This run uses the IHP SG13G2 PDK with a modified .lib file. The gates' delay, capacitance and power values were changed, so the results differ from those of the original IHP SG13G2. The other PDK files (.lef, .gds, wire RC) are unchanged.

<file path="src/rtl/db_btn_bank.sv">
// db_btn_bank: N-channel push-button conditioner.
// Sync, debounce, press/release/long/repeat pulses and toggle latch.
module db_btn_bank #(
  parameter int CLK_FREQ   = 200_000_000,
  parameter int N_BTN      = 2,
  parameter bit ACTIVE_LOW = 1'b1,
  parameter int DB_MS      = 20,
  parameter int LONG_MS    = 1000,
  parameter int REP_MS     = 200
) (
  input  logic             clk,
  input  logic             sys_rstn,
  input  logic [N_BTN-1:0] btn_in,
  input  logic [N_BTN-1:0] rep_en,
  output logic [N_BTN-1:0] btn_level,
  output logic [N_BTN-1:0] press_p,
  output logic [N_BTN-1:0] release_p,
  output logic [N_BTN-1:0] long_p,
  output logic [N_BTN-1:0] rep_p,
  output logic [N_BTN-1:0] toggle
);

  localparam int DB_CYC   = CLK_FREQ / 1000 * DB_MS;
  localparam int LONG_CYC = CLK_FREQ / 1000 * LONG_MS;
  localparam int REP_CYC  = CLK_FREQ / 1000 * REP_MS;
  localparam int DBW = $clog2(DB_CYC);
  localparam int HW  = $clog2(LONG_CYC + 1);
  localparam int RW  = $clog2(REP_CYC + 1);

  localparam logic [DBW-1:0] DB_LAST   = DBW'(DB_CYC - 1);
  localparam logic [HW-1:0]  LONG_FULL = HW'(LONG_CYC);
  localparam logic [HW-1:0]  LONG_LAST = HW'(LONG_CYC - 1);
  localparam logic [RW-1:0]  REP_LAST  = RW'(REP_CYC - 1);
  localparam logic [N_BTN-1:0] IDLE = {N_BTN{ACTIVE_LOW}};

  logic [N_BTN-1:0] s1_q, s1_d;
  logic [N_BTN-1:0] s2_q, s2_d;
  logic [N_BTN-1:0] lvl_q, lvl_d;
  logic [N_BTN-1:0] press_q, press_d;
  logic [N_BTN-1:0] rel_q, rel_d;
  logic [N_BTN-1:0] long_q, long_d;
  logic [N_BTN-1:0] rep_q, rep_d;
  logic [N_BTN-1:0] tog_q, tog_d;
  logic [DBW-1:0]   db_cnt_q [N_BTN];
  logic [DBW-1:0]   db_cnt_d [N_BTN];
  logic [HW-1:0]    hold_q [N_BTN];
  logic [HW-1:0]    hold_d [N_BTN];
  logic [RW-1:0]    rcnt_q [N_BTN];
  logic [RW-1:0]    rcnt_d [N_BTN];

  logic [N_BTN-1:0] prs;
  logic [N_BTN-1:0] flip;

  assign prs = s2_q ^ IDLE;

  // flip: the new level has been stable for the full window
  always_comb begin
    flip = '0;
    for (int i = 0; i < N_BTN; i++) begin
      flip[i] = (prs[i] != lvl_q[i]) && (db_cnt_q[i] == DB_LAST);
    end
  end

  assign press_d = flip & prs;
  assign rel_d   = flip & ~prs;
  assign tog_d   = tog_q ^ press_d;
  assign s1_d    = btn_in;
  assign s2_d    = s1_q;

  always_comb begin
    lvl_d    = lvl_q ^ flip;
    long_d   = '0;
    rep_d    = '0;
    db_cnt_d = db_cnt_q;
    hold_d   = hold_q;
    rcnt_d   = rcnt_q;
    for (int i = 0; i < N_BTN; i++) begin
      if (prs[i] == lvl_q[i] || flip[i]) begin
        db_cnt_d[i] = '0;
      end else begin
        db_cnt_d[i] = db_cnt_q[i] + 1'b1;
      end
      // a release accepted this edge wins over long/repeat
      if (!lvl_q[i] || rel_d[i]) begin
        hold_d[i] = '0;
        rcnt_d[i] = '0;
      end else begin
        if (hold_q[i] != LONG_FULL) begin
          hold_d[i] = hold_q[i] + 1'b1;
        end
        long_d[i] = (hold_q[i] == LONG_LAST);
        if (hold_q[i] != LONG_FULL || !rep_en[i]) begin
          rcnt_d[i] = '0;
        end else if (rcnt_q[i] == REP_LAST) begin
          rep_d[i]  = 1'b1;
          rcnt_d[i] = '0;
        end else begin
          rcnt_d[i] = rcnt_q[i] + 1'b1;
        end
      end
    end
  end

  always_ff @(posedge clk or negedge sys_rstn) begin
    if (!sys_rstn) begin
      s1_q    <= IDLE;
      s2_q    <= IDLE;
      lvl_q   <= '0;
      press_q <= '0;
      rel_q   <= '0;
      long_q  <= '0;
      rep_q   <= '0;
      tog_q   <= '0;
      for (int i = 0; i < N_BTN; i++) begin
        db_cnt_q[i] <= '0;
        hold_q[i]   <= '0;
        rcnt_q[i]   <= '0;
      end
    end else begin
      s1_q    <= s1_d;
      s2_q    <= s2_d;
      lvl_q   <= lvl_d;
      press_q <= press_d;
      rel_q   <= rel_d;
      long_q  <= long_d;
      rep_q   <= rep_d;
      tog_q   <= tog_d;
      for (int i = 0; i < N_BTN; i++) begin
        db_cnt_q[i] <= db_cnt_d[i];
        hold_q[i]   <= hold_d[i];
        rcnt_q[i]   <= rcnt_d[i];
      end
    end
  end

  assign btn_level = lvl_q;
  assign press_p   = press_q;
  assign release_p = rel_q;
  assign long_p    = long_q;
  assign rep_p     = rep_q;
  assign toggle    = tog_q;

endmodule

</file>
<file path="config.mk">
export PLATFORM = ihp-sg13g2
export DESIGN_NAME = db_btn_bank
export DESIGN_NICKNAME = d
export VERILOG_FILES = /design/src/rtl/db_btn_bank.sv
export SDC_FILE = /design/constraint.sdc
export NUM_CORES = 1
export LEC_CHECK = 0
export BUFFER_PORTS_ARGS = -buffer_cell sg13g2_buf_2
export CORE_MARGIN = 20
export CORE_UTILIZATION = 44
export DETAILED_ROUTE_END_ITERATION = 10
export LIB_FILES = /design/modified/sg13g2_stdcell_typ_1p20V_25C.lib
export SLEW_MARGIN = 10
export SYNTH_ARGS = -nofsm -noshare
export SYNTH_HDL_FRONTEND = slang
export SYNTH_SLANG_ARGS = --single-unit
</file>
<file path="constraint.sdc">
create_clock -name clk -period 1.85 [get_ports clk]
set_clock_uncertainty 0.05 [all_clocks]
set_input_delay 0.555 -clock clk [delete_from_list [all_inputs] [get_ports clk]]
set_output_delay 0.555 -clock clk [all_outputs]
set_load 0.05 [all_outputs]
</file>
<file path="ihp-sg13g2_excerpts/config.mk">
# Excerpt of ihp-sg13g2/config.mk
# The design's config.mk overrides what is set with ?=.
export DONT_USE_CELLS += \
sg13g2_lgcp_1 \
sg13g2_sighold \
sg13g2_slgcp_1 \
sg13g2_dfrbp_2
export IO_PLACER_V ?= Metal2
export IO_PLACER_H ?= Metal3
export CORE_MARGIN ?= 17.5
export PLACE_DENSITY ?= 0.65
export MIN_ROUTING_LAYER    ?= Metal2
export MAX_ROUTING_LAYER    ?= Metal5
</file>
<file path="ihp-sg13g2_excerpts/tech.lef">
# Excerpt of ihp-sg13g2/lef/sg13g2_tech.lef
LAYER Metal1
  TYPE ROUTING ;
  DIRECTION HORIZONTAL ;
  PITCH 0.42 ;
  WIDTH 0.16 ;
END Metal1
LAYER Metal2
  TYPE ROUTING ;
  DIRECTION VERTICAL ;
  PITCH 0.48 ;
  WIDTH 0.20 ;
END Metal2
LAYER Metal3
  TYPE ROUTING ;
  DIRECTION HORIZONTAL ;
  PITCH 0.42 ;
  WIDTH 0.20 ;
END Metal3
LAYER Metal4
  TYPE ROUTING ;
  DIRECTION VERTICAL ;
  PITCH 0.48 ;
  WIDTH 0.20 ;
END Metal4
LAYER Metal5
  TYPE ROUTING ;
  DIRECTION HORIZONTAL ;
  PITCH 0.42 ;
  WIDTH 0.20 ;
END Metal5
# Excerpt of ihp-sg13g2/lef/sg13g2_stdcell.lef
SITE CoreSite
  CLASS CORE ;
  SIZE 0.48 BY 3.78 ;
END CoreSite
</file>
<file path="ihp-sg13g2_excerpts/setRC.tcl">
# Excerpt of ihp-sg13g2/setRC.tcl
# Resistance in kohm and capacitance in pF, per um of wire. Final timing uses extracted values instead.
set_layer_rc -layer Metal2 -resistance 2.53519E-03 -capacitance 1.69121E-04
set_layer_rc -layer Metal3 -resistance 1.54329E-03 -capacitance 1.82832E-04
set_layer_rc -layer Metal4 -resistance 6.31424E-04 -capacitance 1.66454E-04
set_layer_rc -layer Metal5 -resistance 6.84051E-04 -capacitance 8.57431E-05
set_wire_rc -signal -resistance 2.07259E-03 -capacitance 1.73072E-04
set_wire_rc -clock -resistance 2.48603E-03 -capacitance 1.44812E-04
</file>
<file path="ihp-sg13g2_excerpts/modified/cells.lib">
/* Modified .lib (not the original IHP SG13G2 values) */
/* Excerpt of the modified library that the flow read. Cells: for some kinds of gate, the type with
   the most instances after synthesis of run 1. It also covers part of the worst setup path after
   layout of run 1. Delay tables are given for some arcs of that path, cut to the rows and columns
   near its slews and loads. The other tables are samples, cut to their first index points. Other
   cells, attributes and tables are omitted. */
/* /design/modified/sg13g2_stdcell_typ_1p20V_25C.lib (modified) */
library (sg13g2_stdcell_typ_1p20V_25C) {
  delay_model : table_lookup;
  capacitive_load_unit (1,pf);
  leakage_power_unit : "1pW";
  time_unit : "1ns";
  voltage_unit : "1V";
  nom_voltage : 1.2;
  power_lut_template (POWER_7x7ds1) {
    variable_1 : input_transition_time;
    variable_2 : total_output_net_capacitance;
  }
  lu_table_template (TIMING_DELAY_7x7ds1) {
    variable_1 : input_net_transition;
    variable_2 : total_output_net_capacitance;
  }
  power_lut_template (passive_POWER_7x1ds1) {
    variable_1 : input_transition_time;
  }
  cell (sg13g2_a21oi_1) {
    area : 9.072;
    cell_leakage_power : 74.41;
    pin (Y) {
      direction : "output";
      function : "!((A1*A2)+B1)";
      timing () {
        related_pin : "A1";
        timing_sense : negative_unate;
        timing_type : combinational;
        cell_rise (TIMING_DELAY_7x7ds1) {
          index_1 ("0.0186, 0.0966, 0.174");
          index_2 ("0.001, 0.0234");
          values ( \
            "0.0440956, 0.167981", \
            "0.0682889, 0.198492", \
            "0.0815324, 0.224145" \
          );
        }
      }
    }
    pin (A1) {
      direction : "input";
      capacitance : 0.00319476;
      rise_capacitance : 0.00316508;
      fall_capacitance : 0.00322444;
    }
    pin (A2) {
      direction : "input";
      capacitance : 0.00323246;
      rise_capacitance : 0.00328157;
      fall_capacitance : 0.00318335;
    }
    pin (B1) {
      direction : "input";
      capacitance : 0.00305099;
      rise_capacitance : 0.00312573;
      fall_capacitance : 0.00297626;
    }
  }
  cell (sg13g2_and4_1) {
    area : 14.5152;
    cell_leakage_power : 62.2827;
    pin (X) {
      direction : "output";
      function : "(A*B*C*D)";
      timing () {
        related_pin : "A";
        timing_sense : positive_unate;
        timing_type : combinational;
        cell_rise (TIMING_DELAY_7x7ds1) {
          index_1 ("0.0186, 0.0966");
          index_2 ("0.001, 0.0234");
          values ( \
            "0.12061, 0.208449", \
            "0.152492, 0.241058" \
          );
        }
      }
    }
    pin (A) {
      direction : "input";
      capacitance : 0.00225128;
      rise_capacitance : 0.00223858;
      fall_capacitance : 0.00226398;
    }
    pin (B) {
      direction : "input";
      capacitance : 0.002371;
      rise_capacitance : 0.00240375;
      fall_capacitance : 0.00233824;
    }
    pin (C) {
      direction : "input";
      capacitance : 0.00236663;
      rise_capacitance : 0.00240822;
      fall_capacitance : 0.00232504;
    }
    pin (D) {
      direction : "input";
      capacitance : 0.00237419;
      rise_capacitance : 0.00242475;
      fall_capacitance : 0.00232362;
    }
  }
  cell (sg13g2_buf_1) {
    area : 7.2576;
    cell_leakage_power : 46.3331;
    pin (X) {
      direction : "output";
      function : "A";
    }
    pin (A) {
      direction : "input";
      capacitance : 0.00194652;
      rise_capacitance : 0.00197175;
      fall_capacitance : 0.00192128;
    }
  }
  cell (sg13g2_buf_2) {
    area : 9.072;
    pin (X) {
      direction : "output";
      function : "A";
      timing () {
        related_pin : "A";
        timing_sense : positive_unate;
        timing_type : combinational;
        cell_fall (TIMING_DELAY_7x7ds1) {
          index_1 ("0.0966, 0.174, 0.3294");
          index_2 ("0.001, 0.0468, 0.078");
          values ( \
            "0.14794, 0.243426, 0.296965", \
            "0.184197, 0.282579, 0.33635", \
            "0.235348, 0.340962, 0.394645" \
          );
        }
      }
    }
    pin (A) {
      direction : "input";
      capacitance : 0.00225256;
      rise_capacitance : 0.00229018;
      fall_capacitance : 0.00221495;
    }
  }
  cell (sg13g2_dfrbpq_1) {
    area : 48.9888;
    cell_leakage_power : 433.939;
    pin (Q) {
      direction : "output";
      function : "IQ";
    }
    pin (CLK) {
      direction : "input";
      capacitance : 0.00312974;
      rise_capacitance : 0.00335537;
      fall_capacitance : 0.0028665;
      internal_power () {
        rise_power (passive_POWER_7x1ds1) {
          index_1 ("0.0186, 0.0966");
          values ( \
            "0.00961072, 0.00927463" \
          );
        }
      }
    }
    pin (D) {
      direction : "input";
      capacitance : 0.00160417;
      rise_capacitance : 0.00159277;
      fall_capacitance : 0.00161558;
    }
    pin (RESET_B) {
      direction : "input";
      capacitance : 0.00574793;
      rise_capacitance : 0.00575915;
      fall_capacitance : 0.00573857;
    }
    ff (IQ,IQN) {
      clear : "RESET_B'";
      clocked_on : "CLK";
      next_state : "D";
    }
  }
  cell (sg13g2_dfrbpq_2) {
    area : 50.8032;
    pin (Q) {
      direction : "output";
      function : "IQ";
      timing () {
        related_pin : "CLK";
        timing_sense : non_unate;
        timing_type : rising_edge;
        cell_fall (TIMING_DELAY_7x7ds1) {
          index_1 ("0.0186, 0.0966");
          index_2 ("0.001, 0.0468");
          values ( \
            "0.160124, 0.220002", \
            "0.196198, 0.256007" \
          );
        }
      }
    }
    pin (CLK) {
      direction : "input";
      capacitance : 0.00314034;
      rise_capacitance : 0.00336635;
      fall_capacitance : 0.00287665;
    }
    pin (D) {
      direction : "input";
      capacitance : 0.00160831;
      rise_capacitance : 0.00159706;
      fall_capacitance : 0.00161956;
    }
    pin (RESET_B) {
      direction : "input";
      capacitance : 0.00579771;
      rise_capacitance : 0.00580942;
      fall_capacitance : 0.00578796;
    }
    ff (IQ,IQN) {
      clear : "RESET_B'";
      clocked_on : "CLK";
      next_state : "D";
    }
  }
  cell (sg13g2_inv_1) {
    area : 5.4432;
    cell_leakage_power : 26.4613;
    pin (Y) {
      direction : "output";
      function : "!(A)";
      timing () {
        related_pin : "A";
        timing_sense : negative_unate;
        timing_type : combinational;
        cell_rise (TIMING_DELAY_7x7ds1) {
          index_1 ("0.0186, 0.0966");
          index_2 ("0.001, 0.0234");
          values ( \
            "0.0255002, 0.105272", \
            "0.0493934, 0.15795" \
          );
        }
      }
    }
    pin (A) {
      direction : "input";
      capacitance : 0.00344094;
      rise_capacitance : 0.00350304;
      fall_capacitance : 0.00337885;
    }
  }
  cell (sg13g2_nand4_1) {
    area : 10.8864;
    cell_leakage_power : 44.8702;
    pin (Y) {
      direction : "output";
      function : "!(A*B*C*D)";
      timing () {
        related_pin : "B";
        timing_sense : negative_unate;
        timing_type : combinational;
        cell_fall (TIMING_DELAY_7x7ds1) {
          index_1 ("0.0186, 0.0966, 0.174, 0.3294, 0.6408");
          index_2 ("0.001, 0.0234");
          values ( \
            "0.0961513, 0.336417", \
            "0.131091, 0.379654", \
            "0.155974, 0.420653", \
            "0.191927, 0.495218", \
            "0.242529, 0.618963" \
          );
        }
      }
    }
    pin (A) {
      direction : "input";
      capacitance : 0.00367492;
      rise_capacitance : 0.00371516;
      fall_capacitance : 0.00363466;
    }
    pin (B) {
      direction : "input";
      capacitance : 0.00385324;
      rise_capacitance : 0.00397693;
      fall_capacitance : 0.00372952;
    }
    pin (C) {
      direction : "input";
      capacitance : 0.00387721;
      rise_capacitance : 0.00401718;
      fall_capacitance : 0.00373724;
    }
    pin (D) {
      direction : "input";
      capacitance : 0.00383916;
      rise_capacitance : 0.00399523;
      fall_capacitance : 0.0036831;
    }
  }
  cell (sg13g2_nor2_1) {
    area : 7.2576;
    cell_leakage_power : 62.1926;
    pin (Y) {
      direction : "output";
      function : "!(A+B)";
      internal_power () {
        related_pin : "B";
        rise_power (POWER_7x7ds1) {
          index_1 ("0.0186, 0.0966, 0.174");
          index_2 ("0.001, 0.0234");
          values ( \
            "0.00111646, 0.00132528", \
            "0.00107476, 0.00119868", \
            "0.00115178, 0.00118762" \
          );
        }
      }
    }
    pin (A) {
      direction : "input";
      capacitance : 0.00343597;
      rise_capacitance : 0.00340376;
      fall_capacitance : 0.00346817;
    }
    pin (B) {
      direction : "input";
      capacitance : 0.00329854;
      rise_capacitance : 0.00338183;
      fall_capacitance : 0.00321523;
    }
  }
  cell (sg13g2_nor4_2) {
    area : 21.7728;
    pin (Y) {
      direction : "output";
      function : "!(A+B+C+D)";
      timing () {
        related_pin : "B";
        timing_sense : negative_unate;
        timing_type : combinational;
        cell_rise (TIMING_DELAY_7x7ds1) {
          index_1 ("0.0186, 0.0966");
          index_2 ("0.001, 0.0468, 0.078");
          values ( \
            "0.136195, 0.487948, 0.724125", \
            "0.168668, 0.522122, 0.758772" \
          );
        }
      }
    }
    pin (A) {
      direction : "input";
      capacitance : 0.00650753;
      rise_capacitance : 0.00643236;
      fall_capacitance : 0.0065827;
    }
    pin (B) {
      direction : "input";
      capacitance : 0.00646039;
      rise_capacitance : 0.00644079;
      fall_capacitance : 0.00647998;
    }
    pin (C) {
      direction : "input";
      capacitance : 0.00640943;
      rise_capacitance : 0.00644117;
      fall_capacitance : 0.00637769;
    }
    pin (D) {
      direction : "input";
      capacitance : 0.00625339;
      rise_capacitance : 0.00646211;
      fall_capacitance : 0.00604466;
    }
  }
  cell (sg13g2_o21ai_1) {
    area : 9.072;
    cell_leakage_power : 51.9224;
    pin (Y) {
      direction : "output";
      function : "!((A1+A2)*B1)";
      timing () {
        related_pin : "A1";
        timing_sense : negative_unate;
        timing_type : combinational;
        cell_rise (TIMING_DELAY_7x7ds1) {
          index_1 ("0.0186, 0.0966");
          index_2 ("0.001, 0.0234, 0.039");
          values ( \
            "0.0969202, 0.324259, 0.479927", \
            "0.138255, 0.371246, 0.527324" \
          );
        }
      }
    }
    pin (A1) {
      direction : "input";
      capacitance : 0.00343898;
      rise_capacitance : 0.00353346;
      fall_capacitance : 0.0033445;
    }
    pin (A2) {
      direction : "input";
      capacitance : 0.00340741;
      rise_capacitance : 0.00359809;
      fall_capacitance : 0.00321673;
    }
    pin (B1) {
      direction : "input";
      capacitance : 0.00327382;
      rise_capacitance : 0.00336561;
      fall_capacitance : 0.00318203;
    }
  }
  cell (sg13g2_or4_1) {
    area : 14.5152;
    cell_leakage_power : 81.9119;
    pin (X) {
      direction : "output";
      function : "(A+B+C+D)";
      timing () {
        related_pin : "A";
        timing_sense : positive_unate;
        timing_type : combinational;
        cell_rise (TIMING_DELAY_7x7ds1) {
          index_1 ("0.0186, 0.0966");
          index_2 ("0.001, 0.0234");
          values ( \
            "0.0884905, 0.17972", \
            "0.144925, 0.235955" \
          );
        }
      }
    }
    pin (A) {
      direction : "input";
      capacitance : 0.00302778;
      rise_capacitance : 0.00304319;
      fall_capacitance : 0.00301238;
    }
    pin (B) {
      direction : "input";
      capacitance : 0.00292167;
      rise_capacitance : 0.00296273;
      fall_capacitance : 0.00288061;
    }
    pin (C) {
      direction : "input";
      capacitance : 0.00288334;
      rise_capacitance : 0.00294298;
      fall_capacitance : 0.0028237;
    }
    pin (D) {
      direction : "input";
      capacitance : 0.00278728;
      rise_capacitance : 0.00290929;
      fall_capacitance : 0.00266527;
    }
  }
  cell (sg13g2_xor2_1) {
    area : 14.5152;
    cell_leakage_power : 151.55;
    pin (X) {
      direction : "output";
      function : "(A^B)";
      timing () {
        related_pin : "A";
        timing_sense : non_unate;
        timing_type : combinational;
        cell_rise (TIMING_DELAY_7x7ds1) {
          index_1 ("0.0186, 0.0966");
          index_2 ("0.001, 0.0234");
          values ( \
            "0.096311, 0.312694", \
            "0.143237, 0.366978" \
          );
        }
      }
      internal_power () {
        related_pin : "B";
        rise_power (POWER_7x7ds1) {
          index_1 ("0.0186, 0.0966");
          index_2 ("0.001, 0.0234, 0.039");
          values ( \
            "0.00549195, 0.00516834, 0.00500105", \
            "0.00495336, 0.00491046, 0.00480236" \
          );
        }
      }
    }
    pin (A) {
      direction : "input";
      capacitance : 0.0063198;
      rise_capacitance : 0.00639502;
      fall_capacitance : 0.00624457;
    }
    pin (B) {
      direction : "input";
      capacitance : 0.00564917;
      rise_capacitance : 0.00573845;
      fall_capacitance : 0.0055599;
    }
  }
}
</file>
Results with the modified .lib:
==> After elaboration in Yosys (flattened, before gate mapping) <==
Index checks and enable logic that the tools add are counted.
{ "classes": {"add_sub_neg": 6, "eq_ne": 12, "mux": 20, "bitwise_logic": 6, "n_reduce_logical": 14} }
{ "op_table": {"columns": ["cell", "n"], "rows": [
  ["26-bit two-way mux", 6],
  ["28-bit two-way mux", 4],
  ["28-bit by 1-bit adder with 28-bit output (second input constant)", 2],
  ["28-bit equality test (second input constant)", 2],
  ["28-bit != test (second input constant)", 2],
  ["26-bit by 1-bit adder with 26-bit output (second input constant)", 2],
  ["26-bit equality test (second input constant)", 2],
  ["22-bit by 1-bit adder with 22-bit output (second input constant)", 2],
  ["22-bit equality test (second input constant)", 2],
  ["22-bit two-way mux", 2],
  ["1-bit two-way mux", 8],
  ["1-bit logical OR", 6],
  ["2-bit bitwise AND", 2],
  ["1-bit zero test", 4],
  ["2-bit inverter", 2],
  ["2-bit nonzero test", 2],
  ["2-bit XOR", 2],
  ["1-bit equality test", 2],
  ["1-bit logical AND", 2],
  ["1-bit != test", 2]
]} }
{ "totals": {"reg_bits": 168, "out_inout_bits": 12} }

==> Logic depth before layout (Yosys ltp) <==
Gate-level depths: netlist of run 1.
{ "logic_depth": {"word_depth": 6, "depth_mapped": 9, "ltp_nobuf": 5} }

==> Least setup slack after synthesis of run 1 <==
No wires, ideal clock.
{ "synth_path": {"path_kind": "register -> register", "from": "reg hold_q[15] (netlist name)", "to": "reg rcnt_q[24] (netlist name)", "setup_ps": 125, "t_arrival_ps": 1713, "required_ps": 1675, "slack_ps": -37, "path_stages_with_launch": 10, "n_path_buf": 4, "path_cell_list": "dfrbpq_1 -> buf_4 -> and4_1 -> buf_8 -> nand4_1 -> nor4_2 -> nand4_1 -> buf_4 -> buf_4 -> nor2_1"} }
{ "synth_rtl": {"columns": ["item", "line_no", "text"], "rows": [
  ["start, declared", "46", "logic [HW-1:0] hold_q [N_BTN];"],
  ["start signal, assigned by index", "130", "hold_q[i] <= hold_d[i];"],
  ["end signal, assigned by index", "131", "rcnt_q[i] <= rcnt_d[i];"],
  ["end, declared", "48", "logic [RW-1:0] rcnt_q [N_BTN];"]
]} }

==> The excerpt's cells in the synthesized netlist of run 1 <==
{ "synth_cells_by_type": {"columns": ["cell_type", "n", "total_area_um2"], "rows": [
  ["nor2_1", 170, 1233.8],
  ["dfrbpq_1", 168, 8230.1],
  ["xor2_1", 87, 1262.8],
  ["nand4_1", 54, 587.9],
  ["buf_1", 30, 217.7],
  ["inv_1", 27, 147.0],
  ["buf_2", 22, 199.6],
  ["and4_1", 16, 232.2],
  ["nor4_2", 8, 174.2],
  ["or4_1", 3, 43.5],
  ["o21ai_1", 2, 18.1],
  ["a21oi_1", 1, 9.1],
  ["other types (17)", 259, 2913.9],
  ["all cells", 847, 15270.0]
]} }

==> Cell delays on the worst setup path of the routed design of run 1 <==
Loads are pin plus wire capacitance. Wire resistance can move a delay away from a plain table lookup.
{ "layout_launch": {"path_kind": "register -> register", "launch_clk_at_ns": 0.5638} }
{ "layout_path_arcs": {"columns": ["cell_type", "pins", "edges", "input_wire_delay_ns", "input_transition_ns", "fanout", "output_load_pF", "cell_delay_ns"], "rows": [
  ["dfrbpq_2", "CLK -> Q", "rise -> fall", 0.0000, 0.0385, 2, 0.0185, 0.1921],
  ["nor4_2", "B -> Y", "fall -> rise", 0.0001, 0.0394, 1, 0.0083, 0.2008],
  ["nand4_1", "B -> Y", "rise -> fall", 0.0001, 0.1653, 2, 0.0074, 0.2289],
  ["buf_2", "A -> X", "fall -> fall", 0.0001, 0.1725, 1, 0.0123, 0.2077],
  ["nor4_2", "D -> Y", "fall -> rise", 0.0002, 0.0552, 2, 0.0126, 0.1841],
  ["nand4_1", "B -> Y", "rise -> fall", 0.0002, 0.2279, 2, 0.0090, 0.2676],
  ["buf_2", "A -> X", "fall -> fall", 0.0001, 0.2032, 2, 0.0194, 0.2336],
  ["buf_8", "A -> X", "fall -> fall", 0.0003, 0.0712, 8, 0.0649, 0.1680],
  ["nor2_2", "A -> Y", "fall -> rise", 0.0015, 0.0605, 1, 0.0047, 0.0815]
]} }
{ "layout_capture": {"t_arrival_ns": 2.3308, "required_ns": 2.2516, "slack_ns": -0.0792} }

Results with the modified .lib:
==> reports/results.tsv, run 1 <==
metric	value	unit
outcome	finished with violations	
violations	fanout limit, setup timing	
p_comb_frac	0.015	
wl_metal4	157	um
ys_types	29	
fillCellCount	1754	
p_sw	1.25	mW
routed_via_density	5.60	
worst_pin_slew	386	ps
core-area	33700	um^2
cts_hold_buf	0	
yosys_warnings	1	
grt_pass1_wl	35400	um
finalCriticalPeriod	1930	ps
leakage	511	nW
wire_per_inst	20.5	um
drv_slew	0	
track_usage	0.0563	
synth_commonest_cells	170 x nor2_1, 168 x dfrbpq_1, 87 x xor2_1, 63 x xnor2_1, 54 x nand4_1	
overflow	0	
cts_tree	done	
fmax	518	MHz
crit_type	register to register	
synth_seq_cells	168	
dp_hpwl	15200	um
fanout_violations	1	
metal3_length	9340	um
first_iter_violations	235	
grt_pass1_vias	6121	
ys.flop_type	dfrbpq_1	
final_hold_viol_count	0	
nNetsFinal	1079	
utilization	0.558	
clk_latency	580	ps
antenna_found_initial	0	
io_pins	18	
diodes	0	
yosysMostFrequentCell	nor2_1	
yosysSeqAreaShare	0.539	
drv_cap	0	
first_pass_iters	4	
finalSetupViolations	29	
swShare	0.174	
post-place-cells	980	
worstPathMaxFanout	8	
syn_area_per_cell	18.0	um^2
drive_gt1_frac	0.214	
grt_max_degree	17	
p_clk_frac	0.388	
drc	0	
hold_class	input port to register	
slew_headroom	0.846	
ir_worst_vdd	5.36	mV
r2r_slack	-80	ps
synthesis.instances	847	
rsz0062_at_grt	true	
layoutNonFillerInstCount	1079	
synth_top_area_share	0.539	
fin_ws	-79.2	ps
syn-cell-area	15300	um^2
drt-total-wl	22100	um
top_layer	Metal4	
finalPower	7.15	mW
syn-num-nets	853	
taps	0	
die_x	226	um
dr_total_vias	6040	
die_h	226	um
clockRootBuffer	buf_8	
period_share	1.04	
critPathRequiredTime	2250	ps
place.gp.congestion	0.479	
power.density	380	nW/um^2
wl_metal2	12600	um
clk_pin_slew	40	ps
synthTopCellsByArea	dfrbpq_1 54%, xor2_1 8.3%, nor2_1 8.1%	
initial_utilization	0.453	
cts_buffers	49	
worst_setup_path_end_kind	register	
hold-worst-slack	74.9	ps
arrival	2330	ps
pwr-share-seq	0.597	
h-tree-depth	5	
portBuffers	17	
clockBufferDepth	3	
internal_power	5.91	mW
cts.sinks	168	
die-area	51200	um^2
rows	48	
yosysTopAreaCell	dfrbpq_1	
ant_nets	0	
area_delta_synth_final	23.2	%
critPathLaunchType	register	
[kinds of logic after synthesis]
| logic type | count (synthesis) | synth area share |
|---|---|---|
| XOR/XNOR | 150 | 0.143 |
| AND/OR/NAND/NOR | 428 | 0.256 |
| flip-flops | 168 | 0.539 |
| AO/OA/AOI/OAI | 3 | 0.00178 |
| buffers and inverters | 98 | 0.0610 |
[final timing paths]
path,to,cells after the start,startpoint
max,rcnt_q[28]$_DFF_PN0_,8,hold_q[40]$_DFFE_PN0P_
min,s1_q[1]$_DFF_PN1_,2,btn_in[1]
max reg2reg,rcnt_q[28]$_DFF_PN0_,8,hold_q[40]$_DFFE_PN0P_
min reg2reg,s2_q[0]$_DFF_PN1_,0,s1_q[0]$_DFF_PN1_
max in group asynchronous,s2_q[1]$_DFF_PN1_,4,sys_rstn
min in group asynchronous,db_cnt_q[26]$_DFF_PN0_,2,sys_rstn
[metrics by stage]
stage	cell area (um^2)	worst slack, ps	TNS [ps]
6_report	18800	-79.2	-982
5_1_grt	18800	-231	-9810
4_1_cts	17900	0.534	0
3_5_place_dp	16100	-156	-6010
3_3_place_gp	16100	-138	-4300
2_1_floorplan	15300	26.5	0
[timing repair]
action | 4_1_cts | 5_1_grt
resized for setup | 17 | 133
endpoints found under the setup margin | 94 | 144
setup buffers | 13 | 33
pin swaps | 10 | 67
endpoints found under the hold margin | 0 | 0
[layout make-up]
class	count	area, um^2	share of cell area
multi-input combinational	581	6360	0.338
timing repair buffer	246	2430	0.129
sequential	168	8250	0.438
inverter	27	147	0.00781
clock buffer	57	1620	0.0861
[critical path, stage by stage, from the launching register on]
cell	delay [ps]
dfrbpq_2	190
nor4_2	200
nand4_1	230
buf_2	210
nor4_2	180
nand4_1	270
buf_2	230
buf_8	170
nor2_2	80
[power groups by stage]
stage	clock network, mW	logic (mW)	registers (mW)
floorplan	0	0.0216	4.33
global placement	0	0.100	4.33
detailed placement	0	0.101	4.33
CTS	2.82	0.102	4.27
global route	2.98	0.118	4.27
finish	2.77	0.105	4.27
[routing by layer]
| layer | global-route usage | vias to the layer above |
|---|---|---|
| Metal1 | - | 3390 |
| Metal2 | 0.140 | 2602 |
| Metal3 | 0.0902 | 48 |
| Metal4 | 0 | 0 |
| Metal5 | 0 | - |
[flip-flops by register name, summed over array words and instances (netlist names)]
register   count
s2_q           2
btn_level      2
long_p         2
toggle         2
hold_q        56
rep_p          2
rcnt_q        52
press_p        2
s1_q           2
release_p      2
db_cnt_q      44
[layout by cell type, fill, tap and decap left out]
cell type  count
buf_1        153
nand2_1       45
buf_4          9
nor2_1       123
xnor2_1       63
or4_1          3
and3_1        13
buf_16        19
nor2b_1        4
and2_1        16
dfrbpq_2       9
a21oi_1        1
inv_1         27
nor4_2        12
nor2_2        49
nand3_1       45
nand2_2        5
nand2b_2       1
nand3b_1       6
buf_2         64
o21ai_1        2
and4_1        16
buf_8         58
nor3_1        16
xor2_1        87
nor3_2         3
nor2b_2        2
nor4_1        11
dfrbpq_1     159
nand4_1       54
or2_1          2
or3_1          2
No activity file was read; power rests on OpenSTA's default activity.
==> inputs of run 2 (changes only) <==
--- a/config.mk
+++ b/config.mk
@@ -6,7 +6,6 @@
 export NUM_CORES = 1
 export LEC_CHECK = 0
 export BUFFER_PORTS_ARGS = -buffer_cell sg13g2_buf_2
-export CORE_MARGIN = 20
 export CORE_UTILIZATION = 44
 export DETAILED_ROUTE_END_ITERATION = 10
 export LIB_FILES = /design/modified/sg13g2_stdcell_typ_1p20V_25C.lib
Results with the modified .lib:
==> run 2 against run 1 <==
  * Worst setup slack improved by 87 ps
  * Cell count fell by 4.4%
  * Design area fell by 2.1%
  * Hold slack improved by 7.1 ps
  * Count of clock-buffer cells in the layout did not move
  * The flow finishes with violations (fanout limit)
  * Sequential power barely moved
  * Clock power barely moved
  * Via count fell by 2.4%
  * Largest cell class unchanged
  * First-iteration DRC count fell by 26%
  * Combinational power fell by 8%
==> reports/results.tsv, run 2 (synthesized netlist as in run 1, its figures left out) <==
metric	value	unit	change
arrival	2240	ps	-90 ps
antenna_found_initial	0		unchanged
critPathRequiredTime	2250	ps	about the same
drv_cap	0		unchanged
finalSetupViolations	0		-100%
cts.sinks	168		unchanged
nNetsFinal	1031		-4.4%
place.gp.congestion	0.466		-2.9%
die-area	49000	um^2	-4.4%
taps	0		unchanged
r2r_cells	7		-1
largest_reg_flops	56		unchanged
placed_cell_area	15700	um^2	-2.0%
min_path_cells	2		unchanged
rsz0062_at_grt	true		
overflow	0		unchanged
timing.rr.start	hold_q[13]$_DFFE_PN0P_		
ant_nets	0		unchanged
cts_buffers	49		unchanged
grt_pass1_vias	6006		-1.9%
clockBufferDepth	3		unchanged
top_register	hold_q		
hold_path_end	s1_q[0]$_DFF_PN1_		
rows	48		unchanged
layout.cells.most_common_list	161 x dfrbpq_1, 121 x nor2_1, 121 x buf_1		
power.density	388	nW/um^2	+2.1%
dp_hpwl	15200	um	-0.26%
first_iter_violations	173		-26%
hold_class	input port to register		
io_pins	18		unchanged
critPathLaunchType	register		
drc	0		unchanged
grt_util_metal4	0		unchanged
clk_latency	580	ps	about the same
leakage	521	nW	+2.1%
grt_pass1_wl	35200	um	-0.61%
final_common_cell	dfrbpq_1		
first_pass_iters	4		unchanged
wire_per_inst	21.0	um	+2.7%
final_hold_viol_count	0		unchanged
clk_pin_slew	40	ps	about the same
die_x	221	um	-2.2%
finalCriticalPeriod	1840	ps	-87.2 ps
final_area	18400	um^2	-2.1%
h-tree-depth	5		unchanged
track_usage	0.0589		+0.00268
portBuffers	17		unchanged
ir_worst_vdd	11.0	mV	+110%
hp-start	btn_in[0]		
drive_gt1_frac	0.208		-0.00652
grt_max_degree	17		unchanged
r2r_end	rcnt_q[6]$_DFF_PN0_		
routed_via_density	5.72		+2.2%
dr_total_vias	5896		-2.4%
clockRootBuffer	buf_8		
area_delta_synth_final	20.6	%	
worst_setup_path_end_kind	register		
worstPathMaxFanout	8		unchanged
crit_type	register to register		
cts_tree	done		
core-area	33700	um^2	unchanged
fmax	543	MHz	+4.7%
worst_pin_slew	386	ps	+0.157 ps
r2r_slack	8	ps	+90 ps
busiest_layer	Metal2		
fillCellCount	1770		+0.91%
violations	fanout limit		
diodes	0		unchanged
fanout_violations	1		unchanged
period_share	0.996		-0.0471
hold-worst-slack	82.0	ps	+7.06 ps
initial_utilization	0.453		unchanged
top_regs	hold_q: 56 flops, rcnt_q: 52 flops, db_cnt_q: 44 flops		
drv_slew	0		unchanged
grtUsagemetal3	0.0963		+0.00609
slew_headroom	0.846		about the same
outcome	finished with violations		
use_metal2	0.144		+0.00379
die_h	221	um	-2.2%
drt-total-wl	21700	um	-1.9%
run 2: cell types whose count changed in the layout (fill, tap and decap cells not counted), moves of 3 or more:
cell    change
buf_16      +3
buf_2      -12
buf_1      -32
buf_8      -11
buf_4       +4
run 2: metal layers:
layer,routed length (um),vias up
Metal1,-,3301
Metal2,12300,2546
Metal3,9270,49
Metal4,152,0
Metal5,0,-
run 2: power breakdown:
| group | internal [mW] | switching, mW |
|---|---|---|
| sequential | 4.27 | 0.00481 |
| combinational | 0.0208 | 0.0758 |
| clock | 1.61 | 1.17 |
| total | 5.90 | 1.25 |
run 2: worst max path at each step:
stage                                 startpoint                     end  slack (ps)  cells after the start
after floorplan           hold_q[15]$_DFFE_PN0P_    rcnt_q[24]$_DFF_PN0_          30                      9
after global placement     db_cnt_q[9]$_DFF_PN0_  hold_q[16]$_DFFE_PN0P_         -20                      8
after detailed placement  hold_q[33]$_DFFE_PN0P_    rcnt_q[30]$_DFF_PN0_         -40                      7
after CTS                  hold_q[5]$_DFFE_PN0P_  hold_q[17]$_DFFE_PN0P_           6                      6
after global routing       db_cnt_q[1]$_DFF_PN0_  db_cnt_q[17]$_DFF_PN0_        -130                      7
final                     hold_q[13]$_DFFE_PN0P_     rcnt_q[6]$_DFF_PN0_           8                      7
run 2: cell type report:
type	instances	area [um^2]	share of cell area
multi-input cells	581	6380	0.347
clock buffers	57	1620	0.0880
inverters	27	147	0.00798
repair buffers	198	2020	0.110
flip-flops and latches	168	8240	0.448
run 2: worst max-delay path, stage by stage, from the launching register on:
cell,delay (ps)
dfrbpq_1,190
nor3_1,160
nand4_1,310
nor4_2,260
nand4_1,280
buf_8,250
buf_16,150
nor2_2,70
run 2: timing repair:
action,4_1_cts,5_1_grt
endpoints found under the setup margin,51,133
pin swaps,5,47
hold buffers,0,0
resized for setup,7,128
endpoints found under the hold margin,0,0
setup buffers,9,30
run 2: per-stage QoR:
step / power, mW / utilization / cells / TNS [ps] / setup WS (ps)
6_report: 7.15 / 0.546 / 1031 / 0 / 8.06
5_1_grt: 7.37 / 0.546 / 1031 / -5950 / -131
4_1_cts: 7.20 / 0.518 / 1003 / 0 / 5.89
3_5_place_dp: 4.42 / 0.467 / 937 / -668 / -35.3
3_3_place_gp: 4.42 / 0.467 / 937 / -172 / -16.5
2_1_floorplan: 4.36 / - / 847 / 0 / 26.5
